This run uses the IHP SG13G2 PDK with a modified .lib file. The gates' delay, capacitance and power values were changed, so the results differ from those of the original IHP SG13G2. The other PDK files (.lef, .gds, wire RC) are unchanged.

==> src/rtl/cpu_oci_trace_pkg.sv <==
// Shared constants and frame layout for the Nios II OCI trace packers.
// Used by the DCT packer and by the reusable one-entry output slot.
package cpu_oci_trace_pkg;

    localparam int DCT_BUF_W  = 30;
    localparam int DCT_CNT_W  = 4;
    localparam logic [DCT_CNT_W-1:0] DCT_MAX = 4'd15;

    localparam int TM_FRAME_W = 36;
    localparam logic [1:0] TM_TYPE_DCT = 2'b01;

    typedef struct packed {
        logic [1:0]           ftype;
        logic [DCT_CNT_W-1:0] count;
        logic [DCT_BUF_W-1:0] buffer;
    } dct_frame_t;

endpackage

==> src/rtl/cpu_oci_dct_outreg.sv <==
// One-entry valid/ready output slot shared by the trace packers.
// Accepts a new entry whenever it is empty or being drained in the same cycle.
module cpu_oci_dct_outreg #(
    parameter int W = 36
) (
    input  logic         clk,
    input  logic         reset_n,
    input  logic         i_load_valid,
    input  logic [W-1:0] i_load_data,
    output logic         o_load_ready,
    output logic         o_valid,
    output logic [W-1:0] o_data,
    input  logic         i_ready
);

    logic         r_valid;
    logic [W-1:0] r_data;
    logic         w_load_ready;

    assign w_load_ready = !r_valid || i_ready;

    always_ff @(posedge clk or negedge reset_n) begin
        if (!reset_n) begin
            r_valid <= 1'b0;
            r_data  <= '0;
        end else if (i_load_valid && w_load_ready) begin
            r_valid <= 1'b1;
            r_data  <= i_load_data;
        end else if (i_ready) begin
            r_valid <= 1'b0;
        end
    end

    assign o_load_ready = w_load_ready;
    assign o_valid      = r_valid;
    assign o_data       = r_data;

endmodule

==> src/rtl/cpu_oci_dct_packer.sv <==
// Direct-branch compressed-trace packer: 2-bit branch codes into a 30-bit buffer, framed to the trace FIFO.
// Optional saturating dropped-branch counter port enabled by defining DCT_DROP_CNT_EN.
module cpu_oci_dct_packer
    import cpu_oci_trace_pkg::*;
#(
    parameter logic [1:0] CODE_TAKEN  = 2'b10,
    parameter logic [1:0] CODE_NTAKEN = 2'b01
) (
    input  logic                  clk,
    input  logic                  reset_n,
    input  logic                  trace_en,
    input  logic                  br_valid,
    input  logic                  br_taken,
    input  logic                  flush,
    output logic [DCT_BUF_W-1:0]  dct_buffer,
    output logic [DCT_CNT_W-1:0]  dct_count,
    output logic                  frm_valid,
    output logic [TM_FRAME_W-1:0] frm_data,
    input  logic                  frm_ready,
    output logic                  dct_ovf
`ifdef DCT_DROP_CNT_EN
    ,
    output logic [7:0]            dct_drop_cnt
`endif
);

    logic [DCT_BUF_W-1:0] r_buf;
    logic [DCT_CNT_W-1:0] r_cnt;
    logic                 r_pend;
    logic                 r_ovf;
    logic                 r_en_q;

    logic                 w_br;
    logic                 w_blocked;
    logic                 w_accept;
    logic                 w_drop;
    logic [1:0]           w_code;
    logic [DCT_BUF_W-1:0] w_nbuf;
    logic [DCT_CNT_W-1:0] w_ncnt;
    logic                 w_sync;
    logic                 w_want;
    logic                 w_slot_rdy;
    logic                 w_load;
    logic                 w_en_rise;
    dct_frame_t           w_frame;

    // A count of 15 only survives a clock edge when its frame could not reach the slot.
    assign w_blocked = (r_cnt == DCT_MAX);
    assign w_br      = br_valid && trace_en;
    assign w_accept  = w_br && !w_blocked && !r_pend;
    assign w_drop    = w_br && (w_blocked || r_pend);
    assign w_code    = br_taken ? CODE_TAKEN : CODE_NTAKEN;
    assign w_nbuf    = w_accept ? {r_buf[DCT_BUF_W-3:0], w_code} : r_buf;
    assign w_ncnt    = w_accept ? (r_cnt + 4'd1) : r_cnt;
    assign w_sync    = flush || r_pend;
    assign w_want    = (w_ncnt == DCT_MAX) || (w_sync && (w_ncnt != '0));
    assign w_load    = w_want && w_slot_rdy;
    assign w_en_rise = trace_en && !r_en_q;

    assign w_frame = '{ftype: TM_TYPE_DCT, count: w_ncnt, buffer: w_nbuf};

    always_ff @(posedge clk or negedge reset_n) begin
        if (!reset_n) begin
            r_buf  <= '0;
            r_cnt  <= '0;
            r_pend <= 1'b0;
            r_ovf  <= 1'b0;
            r_en_q <= 1'b0;
        end else begin
            r_en_q <= trace_en;
            if (w_load) begin
                r_buf  <= '0;
                r_cnt  <= '0;
                r_pend <= 1'b0;
            end else begin
                r_buf  <= w_nbuf;
                r_cnt  <= w_ncnt;
                r_pend <= w_sync && (w_ncnt != '0);
            end
            if (w_drop) begin
                r_ovf <= 1'b1;
            end else if (w_en_rise) begin
                r_ovf <= 1'b0;
            end
        end
    end

`ifdef DCT_DROP_CNT_EN
    logic [7:0] r_drop_cnt;

    always_ff @(posedge clk or negedge reset_n) begin
        if (!reset_n) begin
            r_drop_cnt <= '0;
        end else if (w_drop) begin
            if (r_drop_cnt != 8'hFF) begin
                r_drop_cnt <= r_drop_cnt + 8'd1;
            end
        end else if (w_en_rise) begin
            r_drop_cnt <= '0;
        end
    end

    assign dct_drop_cnt = r_drop_cnt;
`endif

    cpu_oci_dct_outreg #(
        .W (TM_FRAME_W)
    ) u_outreg (
        .clk          (clk),
        .reset_n      (reset_n),
        .i_load_valid (w_want),
        .i_load_data  (w_frame),
        .o_load_ready (w_slot_rdy),
        .o_valid      (frm_valid),
        .o_data       (frm_data),
        .i_ready      (frm_ready)
    );

    assign dct_buffer = r_buf;
    assign dct_count  = r_cnt;
    assign dct_ovf    = r_ovf;

endmodule

==> config.mk <==
export PLATFORM = ihp-sg13g2
export DESIGN_NAME = cpu_oci_dct_packer
export DESIGN_NICKNAME = d
export VERILOG_FILES = /design/src/rtl/cpu_oci_trace_pkg.sv /design/src/rtl/cpu_oci_dct_outreg.sv /design/src/rtl/cpu_oci_dct_packer.sv
export SDC_FILE = /design/constraint.sdc
export NUM_CORES = 1
export LEC_CHECK = 0
export BUFFER_PORTS_ARGS = -buffer_cell sg13g2_buf_2
export CORE_MARGIN = 20
export CORE_UTILIZATION = 54
export DETAILED_ROUTE_END_ITERATION = 8
export LIB_FILES = /design/modified/sg13g2_stdcell_typ_1p20V_25C.lib
export PLACE_DENSITY = 0.82
export SYNTH_ARGS = -nofsm -noshare
export SYNTH_HDL_FRONTEND = slang
export SYNTH_SLANG_ARGS = --single-unit
==> constraint.sdc <==
create_clock -name clk -period 1.7 [get_ports clk]
set_clock_uncertainty 0.2 [all_clocks]
set_input_delay 0.34 -clock clk [delete_from_list [all_inputs] [get_ports clk]]
set_output_delay 0.34 -clock clk [all_outputs]
set_load 0.05 [all_outputs]
==> ihp-sg13g2_excerpts/config.mk <==
# Some lines of ihp-sg13g2/config.mk
# The design's config.mk overrides what is set with ?=.
export DONT_USE_CELLS += \
sg13g2_lgcp_1 \
sg13g2_sighold \
sg13g2_slgcp_1 \
sg13g2_dfrbp_2
export CORE_MARGIN ?= 17.5
export PLACE_DENSITY ?= 0.65
export MIN_ROUTING_LAYER    ?= Metal2
export MAX_ROUTING_LAYER    ?= Metal5
==> ihp-sg13g2_excerpts/tech.lef <==
# Some lines of ihp-sg13g2/lef/sg13g2_tech.lef
LAYER Metal2
  TYPE ROUTING ;
  DIRECTION VERTICAL ;
  PITCH 0.48 ;
  WIDTH 0.20 ;
END Metal2
LAYER Metal3
  TYPE ROUTING ;
  DIRECTION HORIZONTAL ;
  PITCH 0.42 ;
  WIDTH 0.20 ;
END Metal3
LAYER Metal4
  TYPE ROUTING ;
  DIRECTION VERTICAL ;
  PITCH 0.48 ;
  WIDTH 0.20 ;
END Metal4
LAYER Metal5
  TYPE ROUTING ;
  DIRECTION HORIZONTAL ;
  PITCH 0.42 ;
  WIDTH 0.20 ;
END Metal5
# Some lines of ihp-sg13g2/lef/sg13g2_stdcell.lef
SITE CoreSite
  CLASS CORE ;
  SIZE 0.48 BY 3.78 ;
END CoreSite
==> ihp-sg13g2_excerpts/setRC.tcl <==
# Some lines of ihp-sg13g2/setRC.tcl
# kohm/um and pF/um, for estimates until the routed wires are extracted.
set_layer_rc -layer Metal2 -resistance 2.53519E-03 -capacitance 1.69121E-04
set_layer_rc -layer Metal3 -resistance 1.54329E-03 -capacitance 1.82832E-04
set_layer_rc -layer Metal4 -resistance 6.31424E-04 -capacitance 1.66454E-04
set_layer_rc -layer Metal5 -resistance 6.84051E-04 -capacitance 8.57431E-05
set_wire_rc -signal -resistance 2.07259E-03 -capacitance 1.73072E-04
set_wire_rc -clock -resistance 2.48603E-03 -capacitance 1.44812E-04
==> ihp-sg13g2_excerpts/modified/cells.lib <==
/* modified .lib: these are not the original PDK's values */
/* Excerpt of the modified library that the flow read. It holds, for a selection of cell families,
   the type with the most total area after synthesis of run 1. It also covers part of the worst
   setup path after synthesis of run 1. Some of that path's arcs have their delay table, with only
   the index points near the path's slews and loads. Of an arc's conditions, only those that set its
   delay on the path are kept. Further tables are examples, with their first few index points only.
   Other cells, attributes and tables are omitted. */
/* /design/modified/sg13g2_stdcell_typ_1p20V_25C.lib (modified) */
library (sg13g2_stdcell_typ_1p20V_25C) {
  delay_model : table_lookup;
  capacitive_load_unit (1,pf);
  leakage_power_unit : "1pW";
  time_unit : "1ns";
  voltage_unit : "1V";
  nom_voltage : 1.2;
  power_lut_template (POWER_7x7ds1) {
    variable_1 : input_transition_time;
    variable_2 : total_output_net_capacitance;
  }
  lu_table_template (TIMING_DELAY_7x7ds1) {
    variable_1 : input_net_transition;
    variable_2 : total_output_net_capacitance;
  }
  power_lut_template (passive_POWER_7x1ds1) {
    variable_1 : input_transition_time;
  }
  cell (sg13g2_a221oi_1) {
    area : 14.5152;
    cell_leakage_power : 154.699;
    pin (Y) {
      direction : "output";
      function : "!((A1*A2)+(B1*B2)+C1)";
      timing () {
        related_pin : "B2";
        timing_sense : negative_unate;
        timing_type : combinational;
        when : "(A1 * !A2 * B1 * !C1)";
        cell_fall (TIMING_DELAY_7x7ds1) {
          index_1 ("0.0186, 0.0966, 0.174");
          index_2 ("0.001, 0.0234");
          values ( \
            "0.0409071, 0.118537", \
            "0.0656056, 0.149338", \
            "0.0823485, 0.176075" \
          );
        }
      }
    }
    pin (A1) {
      direction : "input";
      capacitance : 0.00358953;
    }
    pin (A2) {
      direction : "input";
      capacitance : 0.00363299;
    }
    pin (B1) {
      direction : "input";
      capacitance : 0.00353868;
    }
    pin (B2) {
      direction : "input";
      capacitance : 0.00365491;
    }
    pin (C1) {
      direction : "input";
      capacitance : 0.00345564;
    }
  }
  cell (sg13g2_and2_1) {
    area : 9.072;
    cell_leakage_power : 173.389;
    pin (X) {
      direction : "output";
      function : "(A*B)";
      timing () {
        related_pin : "A";
        timing_sense : positive_unate;
        timing_type : combinational;
        cell_rise (TIMING_DELAY_7x7ds1) {
          index_1 ("0.0186, 0.0966");
          index_2 ("0.001, 0.0234, 0.039");
          values ( \
            "0.0464082, 0.0945574, 0.125149", \
            "0.068941, 0.117772, 0.14831" \
          );
        }
      }
      internal_power () {
        related_pin : "B";
        rise_power (POWER_7x7ds1) {
          index_1 ("0.0186, 0.0966");
          index_2 ("0.001, 0.0234, 0.039");
          values ( \
            "0.00516508, 0.00543111, 0.00543266", \
            "0.00500213, 0.00524027, 0.00530394" \
          );
        }
      }
    }
    pin (A) {
      direction : "input";
      capacitance : 0.00300022;
    }
    pin (B) {
      direction : "input";
      capacitance : 0.00299262;
    }
  }
  cell (sg13g2_buf_16) {
    area : 45.36;
    cell_leakage_power : 1690.18;
    pin (X) {
      direction : "output";
      function : "A";
      timing () {
        related_pin : "A";
        timing_sense : positive_unate;
        timing_type : combinational;
        cell_rise (TIMING_DELAY_7x7ds1) {
          index_1 ("0.0186, 0.0966");
          index_2 ("0.001, 0.3744");
          values ( \
            "0.0587681, 0.136439", \
            "0.0982905, 0.177215" \
          );
        }
      }
    }
    pin (A) {
      direction : "input";
      capacitance : 0.0216534;
    }
  }
  cell (sg13g2_buf_8) {
    area : 23.5872;
    pin (X) {
      direction : "output";
      function : "A";
      timing () {
        related_pin : "A";
        timing_sense : positive_unate;
        timing_type : combinational;
        cell_rise (TIMING_DELAY_7x7ds1) {
          index_1 ("0.0966, 0.174, 0.3294, 0.6408");
          index_2 ("0.001, 0.1872");
          values ( \
            "0.0983624, 0.17608", \
            "0.12419, 0.203969", \
            "0.161536, 0.246001", \
            "0.213028, 0.307527" \
          );
        }
      }
    }
    pin (A) {
      direction : "input";
      capacitance : 0.0108785;
    }
  }
  cell (sg13g2_dfrbpq_1) {
    area : 48.9888;
    cell_leakage_power : 418.623;
    pin (Q) {
      direction : "output";
      function : "IQ";
      timing () {
        related_pin : "CLK";
        timing_sense : non_unate;
        timing_type : rising_edge;
        cell_rise (TIMING_DELAY_7x7ds1) {
          index_1 ("0.0186, 0.0966, 0.174");
          index_2 ("0.001, 0.0234, 0.039");
          values ( \
            "0.118797, 0.168383, 0.201303", \
            "0.147351, 0.197374, 0.230382", \
            "0.16686, 0.21679, 0.24979" \
          );
        }
      }
    }
    pin (CLK) {
      direction : "input";
      capacitance : 0.00401604;
      internal_power () {
        rise_power (passive_POWER_7x1ds1) {
          index_1 ("0.0186, 0.0966");
          values ( \
            "0.00916884, 0.00884821" \
          );
        }
      }
    }
    pin (D) {
      direction : "input";
      capacitance : 0.00205845;
    }
    pin (RESET_B) {
      direction : "input";
      capacitance : 0.00737566;
    }
    ff (IQ,IQN) {
      clear : "RESET_B'";
      clocked_on : "CLK";
      next_state : "D";
    }
  }
  cell (sg13g2_inv_1) {
    area : 5.4432;
    cell_leakage_power : 56.0728;
    pin (Y) {
      direction : "output";
      function : "!(A)";
      timing () {
        related_pin : "A";
        timing_sense : negative_unate;
        timing_type : combinational;
        cell_rise (TIMING_DELAY_7x7ds1) {
          index_1 ("0.0186, 0.0966");
          index_2 ("0.001, 0.0234, 0.039");
          values ( \
            "0.0191252, 0.0789541, 0.119167", \
            "0.0370451, 0.118462, 0.160278" \
          );
        }
      }
    }
    pin (A) {
      direction : "input";
      capacitance : 0.00435852;
    }
  }
  cell (sg13g2_mux2_1) {
    area : 18.144;
    cell_leakage_power : 155.194;
    pin (X) {
      direction : "output";
      function : "(!S*A0)+(S*A1)";
      internal_power () {
        related_pin : "S";
        rise_power (POWER_7x7ds1) {
          index_1 ("0.0186, 0.0966, 0.174");
          index_2 ("0.001, 0.0234, 0.039");
          values ( \
            "0.00862293, 0.0089845, 0.00901063", \
            "0.00853616, 0.00887939, 0.00893487", \
            "0.00850652, 0.00878249, 0.00884101" \
          );
        }
      }
    }
    pin (A0) {
      direction : "input";
      capacitance : 0.00378155;
    }
    pin (A1) {
      direction : "input";
      capacitance : 0.00392307;
    }
    pin (S) {
      direction : "input";
      capacitance : 0.00686842;
    }
  }
  cell (sg13g2_mux2_2) {
    area : 19.9584;
    pin (X) {
      direction : "output";
      function : "(!S*A0)+(S*A1)";
      timing () {
        related_pin : "S";
        timing_sense : negative_unate;
        timing_type : combinational;
        when : "(A0 * !A1)";
        cell_fall (TIMING_DELAY_7x7ds1) {
          index_1 ("0.0186, 0.0966, 0.174");
          index_2 ("0.001, 0.0468");
          values ( \
            "0.131167, 0.195614", \
            "0.15852, 0.223174", \
            "0.175992, 0.240486" \
          );
        }
      }
    }
    pin (A0) {
      direction : "input";
      capacitance : 0.00377003;
    }
    pin (A1) {
      direction : "input";
      capacitance : 0.00391037;
    }
    pin (S) {
      direction : "input";
      capacitance : 0.00685736;
    }
  }
  cell (sg13g2_nand2b_1) {
    area : 9.072;
    cell_leakage_power : 84.8879;
    pin (Y) {
      direction : "output";
      function : "!(!A_N*B)";
      timing () {
        related_pin : "A_N";
        timing_sense : positive_unate;
        timing_type : combinational;
        cell_rise (TIMING_DELAY_7x7ds1) {
          index_1 ("0.0186, 0.0966");
          index_2 ("0.001, 0.0234, 0.039");
          values ( \
            "0.0401092, 0.0905235, 0.124035", \
            "0.0657896, 0.116643, 0.150299" \
          );
        }
      }
    }
    pin (A_N) {
      direction : "input";
      capacitance : 0.00282515;
    }
    pin (B) {
      direction : "input";
      capacitance : 0.00381197;
    }
  }
  cell (sg13g2_nor2_1) {
    area : 7.2576;
    pin (Y) {
      direction : "output";
      function : "!(A+B)";
      timing () {
        related_pin : "B";
        timing_sense : negative_unate;
        timing_type : combinational;
        cell_rise (TIMING_DELAY_7x7ds1) {
          index_1 ("0.0186, 0.0966");
          index_2 ("0.001, 0.0234");
          values ( \
            "0.0425324, 0.201461", \
            "0.069982, 0.243826" \
          );
        }
      }
    }
    pin (A) {
      direction : "input";
      capacitance : 0.00307109;
    }
    pin (B) {
      direction : "input";
      capacitance : 0.00294825;
    }
  }
  cell (sg13g2_nor3_1) {
    area : 9.072;
    cell_leakage_power : 86.5265;
    pin (Y) {
      direction : "output";
      function : "!(A+B+C)";
    }
    pin (A) {
      direction : "input";
      capacitance : 0.00304109;
    }
    pin (B) {
      direction : "input";
      capacitance : 0.00305248;
    }
    pin (C) {
      direction : "input";
      capacitance : 0.00292775;
    }
  }
  cell (sg13g2_o21ai_1) {
    area : 9.072;
    cell_leakage_power : 143.103;
    pin (Y) {
      direction : "output";
      function : "!((A1+A2)*B1)";
      timing () {
        related_pin : "A1";
        timing_sense : negative_unate;
        timing_type : combinational;
        cell_rise (TIMING_DELAY_7x7ds1) {
          index_1 ("0.0186, 0.0966");
          index_2 ("0.001, 0.0234");
          values ( \
            "0.0802098, 0.268352", \
            "0.114418, 0.307238" \
          );
        }
      }
    }
    pin (A1) {
      direction : "input";
      capacitance : 0.00428187;
    }
    pin (A2) {
      direction : "input";
      capacitance : 0.00424256;
    }
    pin (B1) {
      direction : "input";
      capacitance : 0.00407623;
    }
  }
  cell (sg13g2_tielo) {
    area : 7.2576;
    cell_leakage_power : 41.0721;
    pin (L_LO) {
      direction : "output";
      function : "0";
    }
  }
}
The following results are with the modified .lib, not the original.
======== The excerpt's cells in the synthesized netlist of run 1 ========
cells by type
  library cell                   number  total area (um^2)
  dfrbpq_1                       73      3576.2
  mux2_1                         57      1034.2
  and2_1                         34      308.4
  buf_16                         4       181.4
  mux2_2                         9       179.6
  buf_8                          2       47.2
  nand2b_1                       4       36.3
  o21ai_1                        4       36.3
  nor3_1                         3       27.2
  inv_1                          4       21.8
  nor2_1                         3       21.8
  a221oi_1                       1       14.5
  tielo                          1       7.3
  types not in the excerpt (11)  19      210.5
  all cells                      218     5702.7

======== Worst setup path after synthesis of run 1, arc by arc ========
Ideal clock, no wire load.
start of the path
  path kind ............................... input -> register
  arrival at the input port ............... 0.3400 ns
arcs
  library cell  timing arc  edges         input transition (ns)  fanout  output load (pF)  cell delay (ns)  output arrival (ns)
  nor2_1        B -> Y      fall -> rise  0.0000                 3       0.0103            0.1008           0.4408
  a221oi_1      B2 -> Y     rise -> fall  0.1242                 2       0.0073            0.0960           0.5368
  o21ai_1       A1 -> Y     fall -> rise  0.0794                 1       0.0111            0.1930           0.7298
  buf_8         A -> X      rise -> rise  0.1764                 6       0.0869            0.1616           0.8914
  buf_16        A -> X      rise -> rise  0.0642                 10      0.0843            0.0994           0.9908
  mux2_2        S -> X      rise -> fall  0.0384                 1       0.0021            0.1396           1.1304
at the end point
  arrival time ............................ 1.1304 ns
  data required time ...................... 1.4075 ns
  setup slack ............................. 0.2772 ns

The following results are with the modified .lib, not the original.
==> flow_summary_export.csv, run 1 <==
group,metric,value,unit
final_layout,fin_util,0.689,
cts,clock_tree.root_cell,"buf_4",
synth,syn_inst,218,
final_layout,final_cells,344,
timing,worstMarginPinSlew,317,ps
synth,yosysWarnings,1,
final_layout,drive_gt1_frac,0.352,
synth,synth_area_per_cell,26.2,µm²
final_layout,final_common_cell,"buf_2",
setup_path,critPathArrivalTime,1730,ps
timing,fin_crit_sh,0.958,
grt,grt_pass1_wl,15200,µm
final_layout,area_growth,21.3,%
route,wl_per_cell,28.5,µm
final_layout,nFillCells,438,
timing,slew_headroom,0.873,
grt,grt_max_degree,17,
job,max-cap-violations,0,
placed_design,dpl.hpwl,7530,µm
run_status,failed_checks,"fanout limit",
synth,ys_seq_area_frac,0.627,
cts,cts_tree,"built",
route,dr.pass1.iters,4,
synth,syn_nets,225,
worst_hold_path,hp-class,"flip-flop to flip-flop",
floorplan,core,0.0100,mm²
cts,post-cts-setup-buffers,0,
timing,clock.fmax,0.614,GHz
floorplan,tap-cell-count,0,
cts,clock_latency,390,ps
cts,htree_levels,4,
final_layout,final_cell_mix,"buf_2, dfrbpq_1, mux2_1, and2_1, buf_8",
cts,clock_sink_count,73,
cts,clock_path_buffers,2,
run_status,status,"finished with violations",
setup_path,crit_path_end_kind,"flip-flop",
route,initialDrtViolationCount,67,
timing,rsz0062_at_grt,"false",
timing,hold_violations,0,
pwr,powerDensity,643,mW/mm²
final_layout,n_antenna_cell,0,
placed_design,portBuffers,77,
grt,grt_overflow_total,0,
cts,cts_buffers,17,
placed_design,place.gp.congestion,0.524,
route,antenna_left,0,
cts,cts.clk_slew.worst_paths,40,ps
synth,synth_top_area_frac,0.627,
grt,track_usage,0.0702,
setup_path,crit_required,1800,ps
placed_design,placed_cells,315,
floorplan,ios,79,
route,vias_per_cell,5.67,
pwr,peakVddDrop,8.88,mV
synth,synth-seq-cells,73,
setup_path,cp_max_fo,8,
synth,synthDistinctLibCells,24,
floorplan,rows,26,
route,vias,1950,
pwr,power.leakage,202,nW
timing,drv_slew,0,
timing,period_needed,1630,ps
synth,synth_area_leader_cell,"dfrbpq_1",
floorplan,dieArea,0.0204,mm²
route,wirelength,9800,µm
floorplan,start_util,0.568,
timing,setup_viol,0,
timing,drv_fanout,1,
final_layout,layout.nets,346,
setup_path,critPathLaunchType,"input pin",
synth,synth_top_cells_by_area,"dfrbpq_1, mux2_1, and2_1, buf_16, mux2_2",
floorplan,fp.dieW,143,µm
setup_path,path_class,"input pin to flip-flop",
synth,synth.cell_area,0.00570,mm²
grt,first_global_vias,2203,
route,drcViolationCount,0,
grt,antenna_found_initial,0,
floorplan,dieHeight,143,µm
synth,ys.flop_type,"dfrbpq_1",
timing,tns,0,ps
==> area by class of cell <==
type	count	area (µm²)	share of cell area
inverters	4	21.8	0.00315
flip-flops and latches	73	3580	0.517
clock buffers	17	392	0.0566
multi-input cells	127	1780	0.257
tie cells	1	7.26	0.00105
repair buffers	115	1100	0.160
clock inverters	7	38.1	0.00551
==> metal layers <==
metal   routed length [µm]  track usage  share of wire
Metal2                5250        0.178           0.54
Metal3                4480        0.110           0.46
Metal4                  59            0         0.0060
Metal5                   0            0              0
==> repair_timing <==
item                      4_1_cts  5_1_grt
resized for setup               0        0
hold buffers                    5        0
hold endpoints to repair        7        0
==> flip-flops by register name, indices dropped and copies added, names as in the netlist <==
name              flops
dct_ovf               1
r_en_q                1
dct_count             4
u_outreg.o_data      35
u_outreg.o_valid      1
dct_buffer           30
r_pend                1
==> path summary, 6_finish.rpt <==
kind                                                       from                              end  slack, ps  cells after the start
worst max register to register           dct_count[0]$_DFF_PN0_   u_outreg.o_data[5]$_DFFE_PN0P_        200                      6
max in group asynchronous                               reset_n   u_outreg.o_data[2]$_DFFE_PN0P_        390                      4
min in group asynchronous                               reset_n  u_outreg.o_data[13]$_DFFE_PN0P_        370                      2
worst min-delay path            u_outreg.o_data[34]$_DFFE_PN0P_  u_outreg.o_data[34]$_DFFE_PN0P_         20                      1
worst max-delay path                                   trace_en   u_outreg.o_data[5]$_DFFE_PN0P_         70                      8
worst min register to register  u_outreg.o_data[34]$_DFFE_PN0P_  u_outreg.o_data[34]$_DFFE_PN0P_         20                      1
==> worst max-delay path, stage by stage <==
cell and delay, ps:
dlygate4sd3_1 380, buf_2 100, nand2_1 50, a221oi_1 90, o21ai_1 200, buf_2 210
buf_2 190, mux2_2 170
==> where the power goes <==
part / internal, mW / switching [mW]
Combinational: 0.402 / 0.732
Sequential: 2.17 / 0.114
Clock: 0.453 / 0.578
Total: 3.03 / 1.42
==> cells in the mapped netlist, types with 2 or more instances <==
cell type and n:
dfrbpq_1 73, mux2_1 57, and2_1 34, mux2_2 9, buf_4 5, buf_16 4
inv_1 4, nand2_1 4, nand2b_1 4, o21ai_1 4, nor2_1 3, nor3_1 3
buf_8 2, nor2b_1 2
==> stage by stage <==
stage / worst slack, ps / power, mW / cell area, µm² / hold slack [ps]
global route: 44.8 / 4.64 / 6920 / 39.7
CTS: 99.7 / 4.49 / 6920 / 24.2
detailed placement: -4.96 / 3.45 / 6410 / 15.8
floorplan: 277 / 3.26 / 5700 / 77.5
finish: 72.0 / 4.45 / 6920 / 21.7
global placement: 63.4 / 3.42 / 6410 / 9.42
==> kinds of logic (layout without fill, tap and decap cells) <==
logic type | after synthesis | in the layout | share of synthesized area
other | 1 | 1 | 0.00127
AO/OA/AOI/OAI | 7 | 7 | 0.0127
multiplexers | 66 | 66 | 0.213
buffers and inverters | 17 | 143 | 0.0595
flip-flops | 73 | 73 | 0.627
AND/OR/NAND/NOR | 54 | 54 | 0.0865
No activity file was read; power rests on OpenSTA's default activity.
==> run 2: changes to the inputs <==
Clock period 1.7 ns to 1.59 ns, I/O delays scaled along.
The following results are with the modified .lib, not the original.
==> run 2 against run 1 <==
Effect of this change:
- the run still ends with fanout limit unresolved
- non-clock buffer count increased by 4
- combinational power increased by 19%
- sequential power increased by 7%
- design area increased by 3.2%
- hold slack improved by 8.8 ps
- die area unchanged
- global-route usage decreased by 0.19 points
- sequential share of layout area decreased by 1.6 points
- register-to-register slack got worse by 90 ps
- critical path type is now flip-flop to flip-flop
==> flow_summary_export.csv, run 2 (synthesis results as in run 1) <==
group,metric,value,unit
final_layout,area_growth,25.2,%
route,wirelength,9880,µm
final_layout,design_area,0.00714,mm²
cts,clock_latency,390,ps
final_layout,final_common_cell,"buf_2",
route,wl_per_cell,28.4,µm
timing,fin_crit_sh,0.932,
placed_design,post_dp_cell_area,0.00656,mm²
final_layout,drive_gt1_frac,0.374,
placed_design,place.gp.congestion,0.518,
timing,hold_slack,30.5,ps
floorplan,ios,79,
grt,busiest_layer,"Metal2",
job,max-cap-violations,0,
route,vias_per_cell,5.53,
cts,htree_levels,4,
worst_hold_path,hold_path_depth,1,
timing,fin_ws,107,ps
pwr,power.leakage,199,nW
run_status,status,"finished with violations",
timing,drv_fanout,1,
run_status,failed_checks,"fanout limit",
setup_path,critPathArrivalTime,1580,ps
worst_hold_path,min_from,"u_outreg.o_data[34]$_DFFE_PN0P_",
setup_path,reg2regPathDepth,7,
pwr,peakVddDrop,6.30,mV
grt,grt_pass1_wl,14800,µm
cts,clock_tree.root_cell,"buf_4",
setup_path,reg2reg_slack,110,ps
worst_hold_path,hp-class,"flip-flop to flip-flop",
route,antenna_left,0,
timing,setup_viol,0,
final_layout,n_antenna_cell,0,
floorplan,dieArea,0.0204,mm²
setup_path,critPathLaunchType,"flip-flop",
pwr,power.total,4.88,mW
worst_hold_path,worstHoldEndpoint,"u_outreg.o_data[34]$_DFFE_PN0P_",
timing,rsz0062_at_grt,"false",
cts,cts.clk_slew.worst_paths,40,ps
floorplan,rows,26,
timing,drv_slew,0,
grt,track_usage,0.0683,
setup_path,crit_path_end_kind,"flip-flop",
timing,clock.fmax,0.674,GHz
cts,cts_buffers,17,
cts,clock_sink_count,73,
timing,slew_headroom,0.877,
floorplan,dieHeight,143,µm
placed_design,dp_worst_setup_slack,-319,ps
route,dr.pass1.iters,4,
timing,worstMarginPinSlew,307,ps
timing,period_needed,1480,ps
grt,grt_use_metal3,0.105,
grt,grt_max_degree,17,
placed_design,portBuffers,77,
route,initialDrtViolationCount,86,
setup_path,r2r_start,"dct_count[3]$_DFF_PN0_",
cts,clock_path_buffers,2,
pwr,powerDensity,683,mW/mm²
final_layout,layout.nets,350,
floorplan,core,0.0100,mm²
setup_path,cp_max_fo,8,
cts,cts_tree,"built",
floorplan,tap-cell-count,0,
floorplan,fp.dieW,143,µm
placed_design,dpl.hpwl,7730,µm
setup_path,crit_required,1690,ps
final_layout,largest_reg_flops,35,
floorplan,start_util,0.568,
grt,metal4_usage,0,
grt,globalRoutemetal2Util,0.176,
final_layout,final_cell_mix,"buf_2, dfrbpq_1, mux2_1, and2_1, buf_8",
timing,hold_violations,0,
setup_path,timing.rr.end,"u_outreg.o_data[7]$_DFFE_PN0P_",
grt,antenna_found_initial,0,
setup_path,path_class,"flip-flop to flip-flop",
grt,grt_overflow_total,0,
grt,first_global_vias,2148,
route,drcViolationCount,0,
route,vias,1925,
==> run 2: cell count changes in the layout (fill, tap and decap cells not counted), sizes merged <==
cell         previous run  this run
buf                   127       130
dlygate4sd3             5         6
==> run 2: stage by stage <==
| stage | TNS, ps | instances | utilization |
|---|---|---|---|
| after CTS | 0 | 346 | 0.707 |
| final | 0 | 348 | 0.711 |
| after floorplan | 0 | 218 | - |
| after global placement | 0 | 315 | 0.653 |
| after global routing | 0 | 348 | 0.711 |
| after detailed placement | -3880 | 316 | 0.653 |
==> run 2: worst max-delay path by stage <==
stage,slack [ps],from,cells after the start,endpoint
final,110,dct_count[3]$_DFF_PN0_,7,u_outreg.o_data[7]$_DFFE_PN0P_
after global routing,6,dct_count[3]$_DFF_PN0_,7,u_outreg.o_data[27]$_DFFE_PN0P_
after floorplan,190,flush,6,u_outreg.o_data[0]$_DFFE_PN0P_
after CTS,50,dct_count[0]$_DFF_PN0_,7,u_outreg.o_data[7]$_DFFE_PN0P_
after global placement,7,flush,7,u_outreg.o_data[5]$_DFFE_PN0P_
after detailed placement,-320,flush,8,u_outreg.o_data[7]$_DFFE_PN0P_
==> run 2: timing repair <==
action | CTS | global route
endpoints found under the setup margin | 8 | 18
setup buffers | 1 | 1
hold endpoints to repair | 7 | 1
pin swaps | 0 | 3
gates resized for setup | 1 | 3
hold buffers | 5 | 1
==> run 2: per-layer routing <==
metal | routed length, µm | up-vias
Metal3 | 4360 | 12
Metal1 | - | 1060
Metal5 | 0 | -
Metal2 | 5460 | 853
Metal4 | 63 | 0
==> run 2: worst max-delay path, stage by stage, from the launching register on <==
cell and delay, ps:
dfrbpq_1 180, nor3_2 150, a21oi_1 110, o21ai_1 200, buf_4 190, buf_16 80
buf_4 120, mux2_2 160
==> run 2: cell type report <==
type                       count  area [µm²]
clock buffer                  17         392
fill                         423        2910
sequential                    73        3580
tie                            1        7.26
timing repair buffer         119        1320
clock inverter                 7        38.1
inverter                       4        21.8
multi-input combinational    127        1790
==> run 2: power by group <==
| group | internal, mW | switching (mW) |
|---|---|---|
| Clock | 0.485 | 0.609 |
| Sequential | 2.32 | 0.127 |
| Combinational | 0.530 | 0.806 |
| Total | 3.34 | 1.54 |
==> run 3: changes to the inputs <==
--- a/config.mk
+++ b/config.mk
@@ -6,10 +6,11 @@
 export NUM_CORES = 1
 export LEC_CHECK = 0
-export BUFFER_PORTS_ARGS = -buffer_cell sg13g2_buf_2
+export CORE_ASPECT_RATIO = 2
 export CORE_MARGIN = 20
-export CORE_UTILIZATION = 54
+export CORE_UTILIZATION = 55
 export DETAILED_ROUTE_END_ITERATION = 8
+export DONT_BUFFER_PORTS = 1
 export LIB_FILES = /design/modified/sg13g2_stdcell_typ_1p20V_25C.lib
-export PLACE_DENSITY = 0.82
+export PLACE_DENSITY = 0.74
 export SYNTH_ARGS = -nofsm -noshare
 export SYNTH_HDL_FRONTEND = slang
--- a/constraint.sdc
+++ b/constraint.sdc
@@ -3,3 +3,3 @@
 set_input_delay 0.318 -clock clk [delete_from_list [all_inputs] [get_ports clk]]
 set_output_delay 0.318 -clock clk [all_outputs]
-set_load 0.05 [all_outputs]
+set_load 0.005 [all_outputs]
The following results are with the modified .lib, not the original.
==> run 3 against run 2 <==
Effect of this change:
- the flow finishes with violations (hold timing, fanout limit)
- register-to-register slack improved by 40 ps
- core utilization decreased by 4.7 points
- critical path depth increased by 1
- clock power increased by 57%
- critical endpoint is now u_outreg.o_data[10]$_DFFE_PN0P_
- design area decreased by 7.1%
- first-iteration DRC count decreased by 1.2%
- sequential cell count unchanged
- die area increased by 1.1%
- final cell count decreased by 26%
- sequential power increased by 2%
- largest cell class unchanged
==> flow_summary_export.csv, run 3 (synthesis results as in run 1) <==
group,metric,value,unit
run_status,status,"finished with violations",
run_status,failed_checks,"hold timing, fanout limit",
timing,drv_fanout,1,
setup_path,crit_path_end_kind,"flip-flop",
route,vias,1644,
grt,grt_pass1_wl,13700,µm
setup_path,reg2reg_slack,150,ps
floorplan,start_util,0.570,
timing,rsz0062_at_grt,"false",
cts,clock_latency,350,ps
floorplan,dieHeight,184,µm
cts,clock_tree.root_cell,"buf_8",
floorplan,fp.dieW,112,µm
pwr,switching_share,0.253,
cts,clock_path_buffers,2,
cts,cts_buffers,17,
cts,clock_sink_count,73,
setup_path,r2r_start,"dct_count[0]$_DFF_PN0_",
timing,clock.fmax,0.659,GHz
pwr,p_sw,1.26,mW
setup_path,cpPeakStageDelay,410,ps
grt,track_usage,0.0648,
timing,hold_violations,73,
final_layout,drive_gt1_frac,0.174,
timing,tns,0,ps
pwr,p_seq_frac,0.500,
grt,antenna_found_initial,0,
final_layout,n_antenna_cell,0,
grt,grt_max_degree,74,
final_layout,final_cell_mix,"dfrbpq_1, mux2_1, and2_1, buf_16, buf_8",
placed_design,dpl.hpwl,6650,µm
setup_path,cp_max_fo,6,
final_layout,final_common_cell,"dfrbpq_1",
pwr,combPwrFrac,0.157,
setup_path,critPathLaunchType,"input pin",
route,dr.pass1.iters,3,
setup_path,timing.rr.end,"u_outreg.o_data[10]$_DFFE_PN0P_",
timing,slew_headroom,0.895,
pwr,p_clk_frac,0.343,
setup_path,path_class,"input pin to flip-flop",
worst_hold_path,hp-class,"input pin to asynchronous set/reset pin",
route,drcViolationCount,0,
job,max-cap-violations,0,
setup_path,crit_required,1640,ps
pwr,powerDensity,751,mW/mm²
grt,first_global_vias,1784,
cts,cts.clk_slew.worst_paths,30,ps
route,wirelength,8950,µm
pwr,power.leakage,216,nW
final_layout,fin_util,0.663,
setup_path,critPathArrivalTime,1570,ps
floorplan,rows,37,
timing,worstMarginPinSlew,264,ps
timing,hold_slack,-154,ps
placed_design,place.gp.congestion,0.508,
timing,drv_slew,0,
timing,fin_crit_sh,0.954,
cts,cts_tree,"built",
pwr,p_int,3.72,mW
cts,hold_buffers,6,
floorplan,dieArea,0.0206,mm²
timing,period_needed,1520,ps
cts,htree_levels,4,
floorplan,tap-cell-count,0,
setup_path,worst_path_max_delay_cell,"dlygate4sd3_1",
final_layout,nFillCells,428,
setup_path,reg2regPathDepth,7,
route,wl_metal2,5420,µm
route,vias_per_cell,6.37,
final_layout,largest_reg_flops,35,
floorplan,core,0.0100,mm²
grt,grt_overflow_total,0,
floorplan,ios,79,
pwr,peakVddDrop,15.5,mV
route,dr_wl_metal3,3500,µm
final_layout,layout.nets,260,
route,antenna_left,0,
route,initialDrtViolationCount,85,
route,wl_metal4,30,µm
setup_path,cp_common_cell,"buf_2",
setup_path,crit_chain,"dlygate4sd3_1 -> nand2_1 -> a221oi_1 -> o21ai_1 -> buf_2 -> buf_8 -> buf_2 -> mux2_1",
final_layout,area_growth,16.4,%
route,wl_per_cell,34.7,µm
timing,setup_viol,0,
placed_design,portBuffers,0,
run 3: cell count changes in the layout (fill, tap and decap cells not counted), sizes merged:
cell / delta
buf: -90
run 3: worst max-delay path, delay by kind of cell:
kind | cells | cell delay [ps]
buf+inv | 4 | 800
compound gates | 2 | 260
mux | 1 | 140
simple gates | 1 | 50
run 3: final cells by class:
cell class	count	area (µm²)	area share
Tie cell	1	7.26	0.00109
Sequential cell	73	3580	0.539
Timing Repair Buffer	29	463	0.0697
Inverter	4	21.8	0.00328
Clock buffer	17	749	0.113
Multi-Input combinational cell	127	1780	0.268
Clock inverter	7	38.1	0.00574
run 3: per-layer routing:
layer	share of wire	global-route usage	up-vias
Metal1	-	-	882
Metal2	0.61	0.178	752
Metal3	0.39	0.0919	10
Metal4	0.0034	0	0
Metal5	0	0	-
run 3: timing repair:
action	CTS	global route
endpoints found under the hold margin	81	73
gates resized for setup	0	0
endpoints found under the setup margin	0	1
setup buffers	0	2
run 3: worst max-delay path by stage:
| stage | startpoint | cells after the start | slack (ps) | to |
|---|---|---|---|---|
| final | trace_en | 8 | 70 | u_outreg.o_data[10]$_DFFE_PN0P_ |
| after global routing | trace_en | 8 | 6 | u_outreg.o_data[10]$_DFFE_PN0P_ |
| after CTS | trace_en | 8 | 80 | u_outreg.o_data[10]$_DFFE_PN0P_ |
| after detailed placement | flush | 7 | 50 | u_outreg.o_data[10]$_DFFE_PN0P_ |
| after global placement | flush | 7 | 70 | u_outreg.o_data[0]$_DFFE_PN0P_ |
| after floorplan | flush | 6 | 190 | u_outreg.o_data[2]$_DFFE_PN0P_ |
run 3: per-stage QoR:
stage               instance area (µm²)  setup WS [ps]  std cells  hold slack (ps)  power (mW)
floorplan                          5700            190        218             6.91        3.13
global placement                   5740           71.3        226             28.6        3.27
detailed placement                 5740           50.1        226             35.9        3.28
CTS                                6620           82.7        256             -141        5.03
global route                       6640           6.37        258             -165        5.17
finish                             6640           73.4        258             -154        4.99
run 3: power groups by stage:
stage | registers, mW | clock network (mW) | logic [mW]
floorplan | 2.44 | 0 | 0.685
global placement | 2.52 | 0 | 0.751
detailed placement | 2.52 | 0 | 0.761
CTS | 2.50 | 1.74 | 0.783
global route | 2.52 | 1.80 | 0.846
finish | 2.49 | 1.71 | 0.784
